<file path="config.mk">
export PLATFORM = ihp-sg13g2
export DESIGN_NAME = circle_sequencer
export DESIGN_NICKNAME = d
export VERILOG_FILES = /design/src/rtl/circle_pkg.sv /design/src/rtl/screen_clear_counter.sv /design/src/rtl/circle_sequencer.sv
export SDC_FILE = /design/constraint.sdc
export NUM_CORES = 1
export LEC_CHECK = 0
export ABC_AREA = 1
export BUFFER_PORTS_ARGS = -buffer_cell sg13g2_buf_2
export CORE_MARGIN = 20
export CORE_UTILIZATION = 50
export DETAILED_ROUTE_END_ITERATION = 10
export PLACE_DENSITY = 0.72
export SKIP_LAST_GASP = 1
export SLEW_MARGIN = 25
export SYNTH_ARGS = -nofsm -noshare
export SYNTH_HDL_FRONTEND = slang
export SYNTH_SLANG_ARGS = --single-unit
</file>
<file path="constraint.sdc">
create_clock -name clk -period 2.1 [get_ports clk]
set_clock_uncertainty 0.05 [all_clocks]
set_input_delay 0.21 -clock clk [delete_from_list [all_inputs] [get_ports clk]]
set_output_delay 0.21 -clock clk [all_outputs]
set_load 0.01 [all_outputs]
</file>
<file path="src/rtl/circle_pkg.sv">
// circle_pkg
// Shared types and constants for the clear-and-draw-circle sequencer:
//   - state_e      : sequencer FSM states
//   - SCREEN_W_DEF / SCREEN_H_DEF : default screen geometry
//   - coord_x_t / coord_y_t / point_t : pixel coordinate and signed point types
//   - oct_lookup() : per-octant swap flag and x/y negation
package circle_pkg;

    localparam int SCREEN_W_DEF = 160;
    localparam int SCREEN_H_DEF = 120;

    typedef enum logic [2:0] {
        ST_IDLE  = 3'd0,
        ST_CLEAR = 3'd1,
        ST_INIT  = 3'd2,
        ST_OCT   = 3'd3,
        ST_STEP  = 3'd4,
        ST_DONE  = 3'd5
    } state_e;

    typedef logic [7:0]        coord_x_t;
    typedef logic [6:0]        coord_y_t;
    typedef logic signed [9:0] point_t;

    // swap: use (oy, ox) instead of (ox, oy); neg_x/neg_y: subtract from centre
    typedef struct packed {
        logic swap;
        logic neg_x;
        logic neg_y;
    } oct_entry_t;

    function automatic oct_entry_t oct_lookup(input logic [2:0] k);
        oct_entry_t e;
        case (k)
            3'd0:    e = '{swap: 1'b0, neg_x: 1'b0, neg_y: 1'b0};
            3'd1:    e = '{swap: 1'b1, neg_x: 1'b0, neg_y: 1'b0};
            3'd2:    e = '{swap: 1'b0, neg_x: 1'b1, neg_y: 1'b0};
            3'd3:    e = '{swap: 1'b1, neg_x: 1'b1, neg_y: 1'b0};
            3'd4:    e = '{swap: 1'b0, neg_x: 1'b1, neg_y: 1'b1};
            3'd5:    e = '{swap: 1'b1, neg_x: 1'b1, neg_y: 1'b1};
            3'd6:    e = '{swap: 1'b0, neg_x: 1'b0, neg_y: 1'b1};
            3'd7:    e = '{swap: 1'b1, neg_x: 1'b0, neg_y: 1'b1};
            default: e = '{swap: 1'b0, neg_x: 1'b0, neg_y: 1'b0};
        endcase
        return e;
    endfunction

endpackage

</file>
<file path="src/rtl/screen_clear_counter.sv">
// screen_clear_counter
// Raster scan counter for the clear phase: x is the inner index, y the outer.
// Ports:
//   clk, reset   : clock, synchronous active-high reset
//   clr_i        : synchronous return to (0,0)
//   en_i         : advance one pixel
//   x_o, y_o     : current pixel
//   last_o       : current pixel is the bottom-right corner
module screen_clear_counter
    import circle_pkg::*;
#(
    parameter int SCREEN_W = SCREEN_W_DEF,
    parameter int SCREEN_H = SCREEN_H_DEF
) (
    input  logic     clk,
    input  logic     reset,
    input  logic     clr_i,
    input  logic     en_i,
    output coord_x_t x_o,
    output coord_y_t y_o,
    output logic     last_o
);

    localparam coord_x_t X_MAX = coord_x_t'(SCREEN_W - 1);
    localparam coord_y_t Y_MAX = coord_y_t'(SCREEN_H - 1);

    coord_x_t x_q, x_d;
    coord_y_t y_q, y_d;

    // Next pixel: wrap x at the right edge and step y; wrap y at the bottom
    always_comb begin
        x_d = x_q;
        y_d = y_q;
        if (clr_i) begin
            x_d = 8'd0;
            y_d = 7'd0;
        end else if (en_i) begin
            if (x_q == X_MAX) begin
                x_d = 8'd0;
                if (y_q == Y_MAX) begin
                    y_d = 7'd0;
                end else begin
                    y_d = y_q + 7'd1;
                end
            end else begin
                x_d = x_q + 8'd1;
            end
        end else begin
            x_d = x_q;
        end
    end

    // Counter registers
    always_ff @(posedge clk) begin
        if (reset) begin
            x_q <= 8'd0;
            y_q <= 7'd0;
        end else begin
            x_q <= x_d;
            y_q <= y_d;
        end
    end

    assign x_o    = x_q;
    assign y_o    = y_q;
    assign last_o = (x_q == X_MAX) && (y_q == Y_MAX);

endmodule

</file>
<file path="src/rtl/circle_sequencer.sv">
// circle_sequencer
// Clears the screen, then draws one midpoint circle, emitting at most one
// pixel write per cycle to the VGA adapter.
// Ports:
//   clk, reset          : clock, synchronous active-high reset
//   start               : request, honoured only in IDLE or DONE
//   centre_x/centre_y   : circle centre, latched on accepted start
//   radius, colour_in   : circle radius and colour, latched on accepted start
//   x, y, colour, plot  : pixel write port (all valid when plot=1)
//   busy                : CLEAR through STEP
//   done                : DONE until the next accepted start
module circle_sequencer
    import circle_pkg::*;
#(
    parameter int         SCREEN_W     = SCREEN_W_DEF,
    parameter int         SCREEN_H     = SCREEN_H_DEF,
    parameter logic [2:0] CLEAR_COLOUR = 3'b000
) (
    input  logic       clk,
    input  logic       reset,
    input  logic       start,
    input  logic [7:0] centre_x,
    input  logic [6:0] centre_y,
    input  logic [6:0] radius,
    input  logic [2:0] colour_in,
    output logic [7:0] x,
    output logic [6:0] y,
    output logic [2:0] colour,
    output logic       plot,
    output logic       busy,
    output logic       done
);

    localparam point_t W_LIM = point_t'(SCREEN_W);
    localparam point_t H_LIM = point_t'(SCREEN_H);

    state_e              state_q, state_d;
    coord_x_t            cx_q, cx_d;
    coord_y_t            cy_q, cy_d;
    logic [6:0]          rad_q, rad_d;
    logic [2:0]          col_q, col_d;
    logic signed [8:0]   ox_q, ox_d;
    logic signed [8:0]   oy_q, oy_d;
    logic signed [9:0]   crit_q, crit_d;
    logic [2:0]          k_q, k_d;

    logic                start_ok_s;
    logic                clr_en_s;
    coord_x_t            clr_x_s;
    coord_y_t            clr_y_s;
    logic                clr_last_s;

    logic signed [8:0]   oy_new_s, ox_new_s;
    logic signed [9:0]   oy_w_s, ox_w_s;

    oct_entry_t          oct_s;
    logic signed [9:0]   dx_s, dy_s;
    point_t              px_s, py_s;
    logic                on_screen_s;

    assign clr_en_s = (state_q == ST_CLEAR);

    screen_clear_counter #(
        .SCREEN_W (SCREEN_W),
        .SCREEN_H (SCREEN_H)
    ) u_clear (
        .clk    (clk),
        .reset  (reset),
        .clr_i  (start_ok_s),
        .en_i   (clr_en_s),
        .x_o    (clr_x_s),
        .y_o    (clr_y_s),
        .last_o (clr_last_s)
    );

    // Next-state and datapath update for the sequencer
    always_comb begin
        state_d    = state_q;
        cx_d       = cx_q;
        cy_d       = cy_q;
        rad_d      = rad_q;
        col_d      = col_q;
        ox_d       = ox_q;
        oy_d       = oy_q;
        crit_d     = crit_q;
        k_d        = k_q;
        start_ok_s = 1'b0;
        oy_new_s   = oy_q + 9'sd1;
        ox_new_s   = ox_q;
        oy_w_s     = 10'sd0;
        ox_w_s     = 10'sd0;
        case (state_q)
            ST_IDLE, ST_DONE: begin
                if (start) begin
                    start_ok_s = 1'b1;
                    cx_d       = centre_x;
                    cy_d       = centre_y;
                    rad_d      = radius;
                    col_d      = colour_in;
                    state_d    = ST_CLEAR;
                end else begin
                    state_d = state_q;
                end
            end
            ST_CLEAR: begin
                if (clr_last_s) begin
                    state_d = ST_INIT;
                end else begin
                    state_d = ST_CLEAR;
                end
            end
            ST_INIT: begin
                ox_d    = $signed({2'b00, rad_q});
                oy_d    = 9'sd0;
                crit_d  = 10'sd1 - $signed({3'b000, rad_q});
                k_d     = 3'd0;
                state_d = ST_OCT;
            end
            ST_OCT: begin
                k_d = k_q + 3'd1;
                if (k_q == 3'd7) begin
                    state_d = ST_STEP;
                end else begin
                    state_d = ST_OCT;
                end
            end
            ST_STEP: begin
                // Decision update uses the already-stepped offsets
                if (crit_q <= 10'sd0) begin
                    ox_new_s = ox_q;
                    oy_w_s   = {oy_new_s[8], oy_new_s};
                    crit_d   = crit_q + (oy_w_s <<< 1'b1) + 10'sd1;
                end else begin
                    ox_new_s = ox_q - 9'sd1;
                    oy_w_s   = {oy_new_s[8], oy_new_s};
                    ox_w_s   = {ox_new_s[8], ox_new_s};
                    crit_d   = crit_q + ((oy_w_s - ox_w_s) <<< 1'b1) + 10'sd1;
                end
                ox_d = ox_new_s;
                oy_d = oy_new_s;
                k_d  = 3'd0;
                if (oy_new_s <= ox_new_s) begin
                    state_d = ST_OCT;
                end else begin
                    state_d = ST_DONE;
                end
            end
            default: begin
                state_d = ST_IDLE;
            end
        endcase
    end

    // State, latched request and circle registers
    always_ff @(posedge clk) begin
        if (reset) begin
            state_q <= ST_IDLE;
            cx_q    <= 8'd0;
            cy_q    <= 7'd0;
            rad_q   <= 7'd0;
            col_q   <= 3'd0;
            ox_q    <= 9'sd0;
            oy_q    <= 9'sd0;
            crit_q  <= 10'sd0;
            k_q     <= 3'd0;
        end else begin
            state_q <= state_d;
            cx_q    <= cx_d;
            cy_q    <= cy_d;
            rad_q   <= rad_d;
            col_q   <= col_d;
            ox_q    <= ox_d;
            oy_q    <= oy_d;
            crit_q  <= crit_d;
            k_q     <= k_d;
        end
    end

    // Octant point: centre plus the (possibly swapped, possibly negated) offsets
    always_comb begin
        oct_s = oct_lookup(k_q);
        if (oct_s.swap) begin
            dx_s = {oy_q[8], oy_q};
            dy_s = {ox_q[8], ox_q};
        end else begin
            dx_s = {ox_q[8], ox_q};
            dy_s = {oy_q[8], oy_q};
        end
        if (oct_s.neg_x) begin
            px_s = $signed({2'b00, cx_q}) - dx_s;
        end else begin
            px_s = $signed({2'b00, cx_q}) + dx_s;
        end
        if (oct_s.neg_y) begin
            py_s = $signed({3'b000, cy_q}) - dy_s;
        end else begin
            py_s = $signed({3'b000, cy_q}) + dy_s;
        end
        on_screen_s = (px_s >= 10'sd0) && (px_s < W_LIM) &&
                      (py_s >= 10'sd0) && (py_s < H_LIM);
    end

    // Moore output decode from the registered state and counters
    always_comb begin
        x      = 8'd0;
        y      = 7'd0;
        colour = 3'd0;
        plot   = 1'b0;
        busy   = 1'b0;
        done   = 1'b0;
        case (state_q)
            ST_CLEAR: begin
                x      = clr_x_s;
                y      = clr_y_s;
                colour = CLEAR_COLOUR;
                plot   = 1'b1;
                busy   = 1'b1;
            end
            ST_INIT: begin
                busy = 1'b1;
            end
            ST_OCT: begin
                x      = px_s[7:0];
                y      = py_s[6:0];
                colour = col_q;
                plot   = on_screen_s;
                busy   = 1'b1;
            end
            ST_STEP: begin
                busy = 1'b1;
            end
            ST_DONE: begin
                done = 1'b1;
            end
            default: begin
                busy = 1'b0;
            end
        endcase
    end

endmodule

</file>
==> results of run 1 <==
==> through the flow <==
| stage | hold slack, ns | util (%) | setup TNS [ns] | cells |
|---|---|---|---|---|
| floorplan | 0.219 | - | 0 | 979 |
| global placement | 0.237 | 60.0 | -0.0328 | 1144 |
| detailed placement | 0.236 | 60.0 | -0.345 | 1144 |
| CTS | 0.0104 | 66.5 | -2.67 | 1234 |
| global route | 0.00633 | 67.8 | -7.56 | 1244 |
| finish | 0.0287 | 67.8 | -4.08 | 1244 |
==> power breakdown <==
part	switching, mW	total, mW	internal (mW)
logic	0.192	0.311	0.119
registers	0.0211	2.06	2.04
clock network	0.512	1.66	1.14
total	0.724	4.03	3.30
==> critical path: stages, from the launching register on <==
cell,delay (ns)
dfrbpq_2,0.23
buf_8,0.10
nand2_2,0.04
o21ai_1,0.04
buf_2,0.12
buf_1,0.08
buf_1,0.08
buf_1,0.07
buf_1,0.07
buf_1,0.08
buf_1,0.08
buf_1,0.07
buf_1,0.08
buf_1,0.08
buf_1,0.07
buf_1,0.07
buf_1,0.08
buf_1,0.08
buf_1,0.07
buf_1,0.06
buf_1,0.07
buf_1,0.08
xnor2_1,0.10
a21o_1,0.13
buf_2,0.08
==> cell type report <==
class / count / area share [%]
multi-input cells: 664 / 44.3
flip-flops and latches: 77 / 26.1
repair buffers: 283 / 15.8
clock buffers: 17 / 5.17
inverters: 123 / 4.71
tie cells: 77 / 3.86
clock inverters: 3 / 0.113
==> worst paths after layout <==
check	end	slack, ns	depth (start not counted)
max	x[0]	-0.57	24
min reg2reg	col_q[1]$_SDFFE_PP0P_	0.24	2
max reg2reg	crit_q[9]$_SDFFE_PP0P_	-0.11	19
min	rad_q[2]$_SDFFE_PP0P_	0.03	3
==> cell usage in the layout (no fill, tap or decap), drive strengths merged, types with 33 or more instances in the layout <==
master	instances
nor2	113
inv	126
nand3	33
buf	299
dfrbpq	77
nand2	157
a21oi	83
xnor2	51
o21ai	108
tiehi	77
==> metal layers <==
metal	vias to the layer above	global-route usage, %
Metal5	-	0
Metal4	10	0.446
Metal2	3004	23.8
Metal1	3586	-
Metal3	205	15.4
==> repair_timing <==
item / 4_1_cts / 5_1_grt
pin swaps: 25 / 42
endpoints found under the hold margin: 1 / 0
setup endpoints to repair: 12 / 20
setup buffers: 78 / 47
gates resized for setup: 28 / 48
hold buffers: 1 / 0
==> state kept, by name, indices dropped and copies added (netlist names) <==
name	flops
oct_s	3
cy_q	7
rad_q	7
crit_q	10
state_q	3
cx_q	8
u_clear.x_o	8
oy_q	9
col_q	3
ox_q	9
k_q	3
u_clear.y_o	7
==> cell families after synthesis <==
kind of cell,after synthesis,synth area share [%]
flops,77,33.8
other cells,1,0.0651
xor+xnor,72,9.38
compound gates,221,19.0
simple gates,371,27.5
buf+inv,161,10.2
==> impl_metrics.py, run 1 <==
metrics = {
    "power": {
        "ir_drop_uv": 29100,
        "p_leak_nw": 510,
        "power_density_nw_per_um2": 278,
        "power_mw": 4.03,
    },
    "die": {
        "die-area_um2": 35800,
        "core_area_um2": 21400,
        "start_util_pct": 52.1,
        "die_w_um": 189,
        "ioPinCount": 49,
        "rows": 38,
        "tapCellCount": 0,
        "fp.dieH_um": 189,
    },
    "synth": {
        "synthFlopType": "dfrbpq_1",
        "synth_commonest_cells": "nand2_1, inv_1, o21ai_1",
        "ys_ff_latch": 77,
        "synth_area_leaders": "dfrbpq_1, o21ai_1, nand2_1, nor2_1, xnor2_1",
        "synth_top_area_share_pct": 33.8,
        "syn_area_per_cell_um2": 12.3,
        "ys_seq_area_share_pct": 33.8,
        "netlist_area_um2": 11100,
        "yosys_warnings": 1,
        "ys_types": 33,
        "yosys.area.top_type": "dfrbpq_1",
        "yosysMostFrequentCell": "nand2_1",
        "syn_inst": 903,
    },
    "grt": {
        "grt_pass1_wl_um": 40800,
        "grt_use_total_pct": 9.66,
        "grt_max_degree": 17,
        "antenna_found_initial": 0,
        "grt-ovfl-total": 0,
        "grt_pass1_vias": 6660,
    },
    "hold_path": {
        "hold_class": "in2reg",
        "hold_start": "radius[2]",
    },
    "detailed_routing": {
        "wl_metal3_um": 10900,
        "ant_nets": 0,
        "wire_per_inst_um": 20.8,
        "drc": 0,
        "vias_per_cell": 5.47,
        "wirelength_metal2_um": 13600,
        "first_pass_iters": 5,
        "wl_um": 25900,
        "drt-initial-drc-count": 411,
        "vias": 6805,
        "metal4_length_um": 1240,
        "top_layer": "Metal5",
    },
    "run_status": {
        "outcome": "complete, but fails checks",
        "violations": "max-fanout violations, negative setup slack",
    },
    "placement": {
        "dp_hpwl_um": 18800,
        "io_buffers": 48,
        "place_area_um2": 12800,
        "post-place-ws_ns": -0.105,
        "gp_congestion": 0.521,
    },
    "layout": {
        "multi_input_area_um2": 6410,
        "design_area_um2": 14500,
        "syn_to_final_growth_pct": 30.0,
        "seqCellArea_um2": 3780,
        "diodes": 0,
        "fillers": 1137,
        "nNetsFinal": 1271,
        "drive_gt1_share_pct": 15.7,
    },
    "sta": {
        "fin_crit_sh_pct": 127,
        "timing.final.crit_period_ns": 2.67,
        "hold_viol": 0,
        "setup-violations-final": 16,
        "tightest_slew_ns": 0.426,
        "rsz0062_at_grt": "yes",
        "fanout_violations": 1,
        "slew_viol_final": 0,
        "layout_setup_ws_ns": -0.567,
        "fmax_mhz": 375,
        "slew_headroom_pct": 83.0,
    },
    "critical_path": {
        "crit_path_start": "oct_s[2]$_SDFF_PP0_",
        "path_max_fanout": 5,
        "required_ns": 1.84,
        "cp.arrival_ns": 2.41,
        "end_kind": "primary output",
        "regToRegStartpoint": "oy_q[1]$_SDFFE_PP0P_",
        "criticalPathCategory": "reg2out",
        "start_kind": "flip-flop",
    },
    "clock_tree": {
        "htreeDepth": 4,
        "cts_root_buffer": "buf_8",
        "numClockSinks": 77,
        "ctsLongestPathBuffers": 2,
        "path_clk_slew_ns": 0.03,
        "clk_latency_ns": 0.30,
        "cts_buffers": 17,
        "cts_tree": "built",
    },
    "run": {
        "maxCapViolCount": 0,
    },
}
Power figures use the tool's default switching activity.
==> inputs of run 2 (changes only) <==
--- a/config.mk
+++ b/config.mk
@@ -7,7 +7,7 @@
 export LEC_CHECK = 0
 export ABC_AREA = 1
 export BUFFER_PORTS_ARGS = -buffer_cell sg13g2_buf_2
-export CORE_MARGIN = 20
+export CORE_MARGIN = 24
 export CORE_UTILIZATION = 50
 export DETAILED_ROUTE_END_ITERATION = 10
 export PLACE_DENSITY = 0.72
==> impl_metrics.py, run 2 (same netlist as run 1, synthesis figures left out) <==
metrics = {
    "critical_path": {
        "crit_slowest_cell": "dfrbpq_2",
        "criticalPathCategory": "reg2out",
        "slowest_delay_ns": 0.20,
        "cp_common_cell": "nand2_2",
        "cp.arrival_ns": 2.29,
        "required_ns": 1.84,
        "path_max_fanout": 5,
        "start_kind": "flip-flop",
        "end_kind": "primary output",
    },
    "clock_tree": {
        "path_clk_slew_ns": 0.03,
        "htreeDepth": 4,
        "ctsHoldBuffers": 0,
        "cts_buffers": 17,
        "cts_root_buffer": "buf_8",
        "clk_latency_ns": 0.30,
        "ctsLongestPathBuffers": 2,
        "numClockSinks": 77,
        "cts_tree": "built",
    },
    "sta": {
        "fanout_violations": 1,
        "layout_setup_ws_ns": -0.452,
        "rsz0062_at_grt": "yes",
        "slew_viol_final": 0,
        "hold_ws_ns": 0.0325,
        "hold_viol": 0,
        "slew_headroom_pct": 84.3,
        "fin_crit_sh_pct": 122,
        "setup-violations-final": 14,
        "fmax_mhz": 392,
        "tightest_slew_ns": 0.393,
        "timing.final.crit_period_ns": 2.55,
    },
    "layout": {
        "top_register": "crit_q",
        "syn_to_final_growth_pct": 28.5,
        "design_area_um2": 14300,
        "drive_gt1_share_pct": 15.7,
        "diodes": 0,
        "final_cell_mix": "buf_1, inv_1, o21ai_1",
        "largest_register_ffs": 10,
        "final_core_util_pct": 66.8,
        "nNetsFinal": 1248,
        "top_regs": "crit_q: 10 flops, ox_q: 9 flops, oy_q: 9 flops",
        "layout_commonest_cell": "buf_1",
    },
    "die": {
        "fp.dieH_um": 197,
        "core_area_um2": 21400,
        "start_util_pct": 52.0,
        "rows": 38,
        "die_w_um": 197,
        "ioPinCount": 49,
        "die-area_um2": 38900,
        "tapCellCount": 0,
    },
    "placement": {
        "io_buffers": 48,
        "dp_hpwl_um": 19000,
        "place_area_um2": 12900,
        "gp_congestion": 0.489,
        "post-place-ws_ns": -0.108,
    },
    "detailed_routing": {
        "wl_um": 24700,
        "vias_per_cell": 5.40,
        "ant_nets": 0,
        "drt-initial-drc-count": 337,
        "first_pass_iters": 5,
        "wire_per_inst_um": 20.2,
        "drc": 0,
        "vias": 6592,
    },
    "power": {
        "pwr-share-comb_pct": 7.8,
        "pwr-share-seq_pct": 51.1,
        "ir_drop_uv": 7280,
        "power_switching_uw": 720,
        "power_mw": 4.03,
        "p_sw_share_pct": 17.9,
        "clkPwrFrac_pct": 41.1,
        "power_density_nw_per_um2": 281,
        "p_leak_nw": 525,
        "p_int_mw": 3.31,
    },
    "run_status": {
        "violations": "max-fanout violations, negative setup slack",
        "outcome": "complete, but fails checks",
    },
    "grt": {
        "antenna_found_initial": 0,
        "grt_max_degree": 17,
        "grt-ovfl-total": 0,
        "grt_use_total_pct": 8.46,
        "grt_pass1_vias": 6429,
        "grt_pass1_wl_um": 38700,
    },
    "hold_path": {
        "hold_class": "in2reg",
    },
    "run": {
        "maxCapViolCount": 0,
    },
}
==> run 2: cell type report <==
type	instances	area (um^2)
Inverter	123	680
Clock inverter	3	16.3
Clock buffer	17	749
Tie cell	77	559
Fill cell	1134	7120
Sequential cell	77	3780
Multi-Input combinational cell	664	6390
Timing Repair Buffer	260	2150
==> run 2: critical path: cells and delay by family (launching register included) <==
| kind | cells | cell delay, ns |
|---|---|---|
| AND/OR/NAND/NOR | 16 | 0.87 |
| AO/OA/AOI/OAI | 4 | 0.46 |
| XOR/XNOR | 1 | 0.13 |
| flip-flops | 1 | 0.20 |
| buffers and inverters | 4 | 0.34 |
==> run 2: per-stage QoR <==
stage               setup TNS [ns]  std cells
global route                 -6.54       1221
CTS                          -2.52       1221
finish                       -3.26       1221
detailed placement          -0.195       1153
floorplan                        0        979
global placement                 0       1153
==> run 2: what timing repair did <==
item	in CTS	in global routing
cloned	0	0
pin swaps	24	51
endpoints found under the setup margin	12	19
setup buffers	56	27
resized for setup	26	49
==> run 2: power by group through the flow <==
stage	clock, mW	sequential (mW)	combinational (mW)
6_report	1.65	2.06	0.314
4_1_cts	1.68	2.06	0.288
3_5_place_dp	0	2.08	0.265
5_1_grt	1.73	2.06	0.351
2_1_floorplan	0	2.07	0.176
3_3_place_gp	0	2.08	0.259
==> run 2: routing by layer <==
metal	share of wire, %	GRT usage [%]	routed length (um)	vias to the layer above
Metal5	0	0	0	-
Metal4	4.6	0.205	1120	0
Metal3	42	13.1	10500	204
Metal2	53	21.5	13100	2855
Metal1	-	-	-	3533
==> run 2: path summary, 6_finish.rpt <==
path | cells past startpoint | slack (ns) | end | from
max | 25 | -0.45 | plot | oct_s[2]$_SDFF_PP0_
min | 3 | 0.03 | cx_q[2]$_SDFFE_PP0P_ | centre_x[2]
max reg2reg | 24 | -0.13 | crit_q[9]$_SDFFE_PP0P_ | ox_q[0]$_SDFFE_PP0P_
min reg2reg | 2 | 0.24 | col_q[0]$_SDFFE_PP0P_ | col_q[0]$_SDFFE_PP0P_
==> inputs of run 3 (changes only) <==
--- a/config.mk
+++ b/config.mk
@@ -8,9 +8,8 @@
 export ABC_AREA = 1
 export BUFFER_PORTS_ARGS = -buffer_cell sg13g2_buf_2
 export CORE_MARGIN = 24
-export CORE_UTILIZATION = 50
+export CORE_UTILIZATION = 25
 export DETAILED_ROUTE_END_ITERATION = 10
-export PLACE_DENSITY = 0.72
 export SKIP_LAST_GASP = 1
 export SLEW_MARGIN = 25
 export SYNTH_ARGS = -nofsm -noshare
==> impl_metrics.py, run 3 (same netlist as run 1, synthesis figures left out) <==
metrics = {
    "placement": {
        "dp_hpwl_um": 20700,
        "post-place-ws_ns": -0.0729,
        "place_area_um2": 12900,
        "dp.cells": 1147,
        "io_buffers": 48,
        "gp_congestion": 0.473,
    },
    "critical_path": {
        "cp_common_cell": "nand2_2",
        "required_ns": 1.84,
        "criticalPathCategory": "reg2out",
        "end_kind": "primary output",
        "slowest_delay_ns": 0.23,
        "crit_chain": "buf_8, o21ai_1, nor2_2, nand2_1, nor2b_1, a21o_1, a21oi_1, a21oi_1, xnor2_1, xnor2_1, buf_1, nand2_2, nand3_1, nand2_1, nor2_2, nand2_2, nand2_2, buf_8",
        "crit_slowest_cell": "dfrbpq_2",
        "start_kind": "flip-flop",
        "rr_worst_depth": 20,
        "cp.arrival_ns": 2.24,
        "path_max_fanout": 7,
    },
    "sta": {
        "timing.final.crit_period_ns": 2.50,
        "rsz0062_at_grt": "yes",
        "fanout_violations": 1,
        "layout_setup_ws_ns": -0.400,
        "slew_headroom_pct": 85.3,
        "slew_viol_final": 0,
        "hold_viol": 0,
        "hold_ws_ns": 0.0267,
        "tightest_slew_ns": 0.368,
        "fmax_mhz": 400,
        "setup-violations-final": 13,
        "fin_crit_sh_pct": 119,
        "tns_ns": -2.47,
    },
    "layout": {
        "design_area_um2": 14400,
        "final_cells": 1226,
        "top_regs": "crit_q: 10 flops, ox_q: 9 flops, oy_q: 9 flops",
        "diodes": 0,
        "layout_commonest_cell": "buf_1",
        "largest_register_ffs": 10,
        "final_core_util_pct": 32.9,
        "final_cell_mix": "buf_1, inv_1, o21ai_1",
        "syn_to_final_growth_pct": 29.2,
        "top_register": "crit_q",
        "drive_gt1_share_pct": 15.3,
        "nNetsFinal": 1253,
    },
    "clock_tree": {
        "clk_latency_ns": 0.30,
        "htreeDepth": 4,
        "ctsLongestPathBuffers": 2,
        "numClockSinks": 77,
        "path_clk_slew_ns": 0.03,
        "cts_root_buffer": "buf_8",
        "cts_buffers": 17,
        "cts_tree": "built",
    },
    "grt": {
        "grt-ovfl-total": 0,
        "antenna_found_initial": 0,
        "grt_pass1_vias": 6685,
        "grt_max_degree": 17,
        "grt_pass1_wl_um": 41700,
        "grt_use_total_pct": 5.33,
    },
    "power": {
        "power_density_nw_per_um2": 280,
        "ir_drop_uv": 7590,
        "power_mw": 4.03,
        "p_leak_nw": 1900,
    },
    "detailed_routing": {
        "drt-initial-drc-count": 276,
        "wirelength_metal2_um": 13900,
        "first_pass_iters": 4,
        "wl_metal3_um": 11600,
        "wire_per_inst_um": 21.4,
        "vias": 6581,
        "metal4_length_um": 698,
        "drc": 0,
        "vias_per_cell": 5.37,
        "ant_nets": 0,
        "wl_um": 26200,
    },
    "die": {
        "core_area_um2": 43800,
        "die_w_um": 259,
        "ioPinCount": 49,
        "fp.dieH_um": 259,
        "start_util_pct": 25.4,
        "tapCellCount": 0,
        "die-area_um2": 67200,
        "rows": 55,
    },
    "run": {
        "maxCapViolCount": 0,
    },
    "hold_path": {
        "hold_class": "in2reg",
        "whs_path_depth": 3,
    },
    "run_status": {
        "violations": "max-fanout violations, negative setup slack",
        "outcome": "complete, but fails checks",
    },
}
[run 3: changes by cell type in the layout (fill, tap and decap cells not counted), moves of 2 or more]
cell,change
a21oi_1,-2
a21oi_2,+2
buf_1,+11
buf_2,-12
buf_4,+3
buf_8,-2
dfrbpq_1,-3
dfrbpq_2,+3
dlygate4sd3_1,+5
[run 3: layout make-up]
type,instances,area [um^2]
Fill cell,2969,29400
Clock buffer,17,749
Timing Repair Buffer,265,2200
Clock inverter,3,16.3
Inverter,123,680
Tie cell,77,559
Sequential cell,77,3780
Multi-Input combinational cell,664,6410
[run 3: where the power goes]
group	total [mW]	switching, mW	internal (mW)
clock	1.66	0.515	1.14
combinational	0.306	0.187	0.119
sequential	2.06	0.0230	2.04
[run 3: worst paths after layout]
| path | start | endpoint | slack (ns) |
|---|---|---|---|
| worst max-delay path | oct_s[2]$_SDFF_PP0_ | plot | -0.40 |
| worst min register to register | col_q[0]$_SDFFE_PP0P_ | col_q[0]$_SDFFE_PP0P_ | 0.24 |
| worst max register to register | ox_q[0]$_SDFFE_PP0P_ | crit_q[7]$_SDFFE_PP0P_ | -0.02 |
| worst min-delay path | centre_x[2] | cx_q[2]$_SDFFE_PP0P_ | 0.03 |
[run 3: repair_timing]
item                                   4_1_cts  5_1_grt
pin swaps                                   19       55
endpoints found under the hold margin        4        3
resized for setup                           30       36
setup endpoints to repair                   13       21
setup buffers                               70       34
hold buffers                                 2        3
[run 3: critical path, delay by kind of cell (launching register included)]
family	cells	cell delay [ns]
AND/OR/NAND/NOR	9	0.63
buffers and inverters	3	0.28
AO/OA/AOI/OAI	4	0.47
flip-flops	1	0.23
XOR/XNOR	2	0.31
[run 3: routing by layer]
layer / vias to the layer above / part of all wire, % / GRT usage, %
Metal4: 2 / 2.7 / 0.0849
Metal2: 2898 / 53 / 13.1
Metal3: 129 / 44 / 8.60
Metal5: - / 0.046 / 0
Metal1: 3552 / - / -
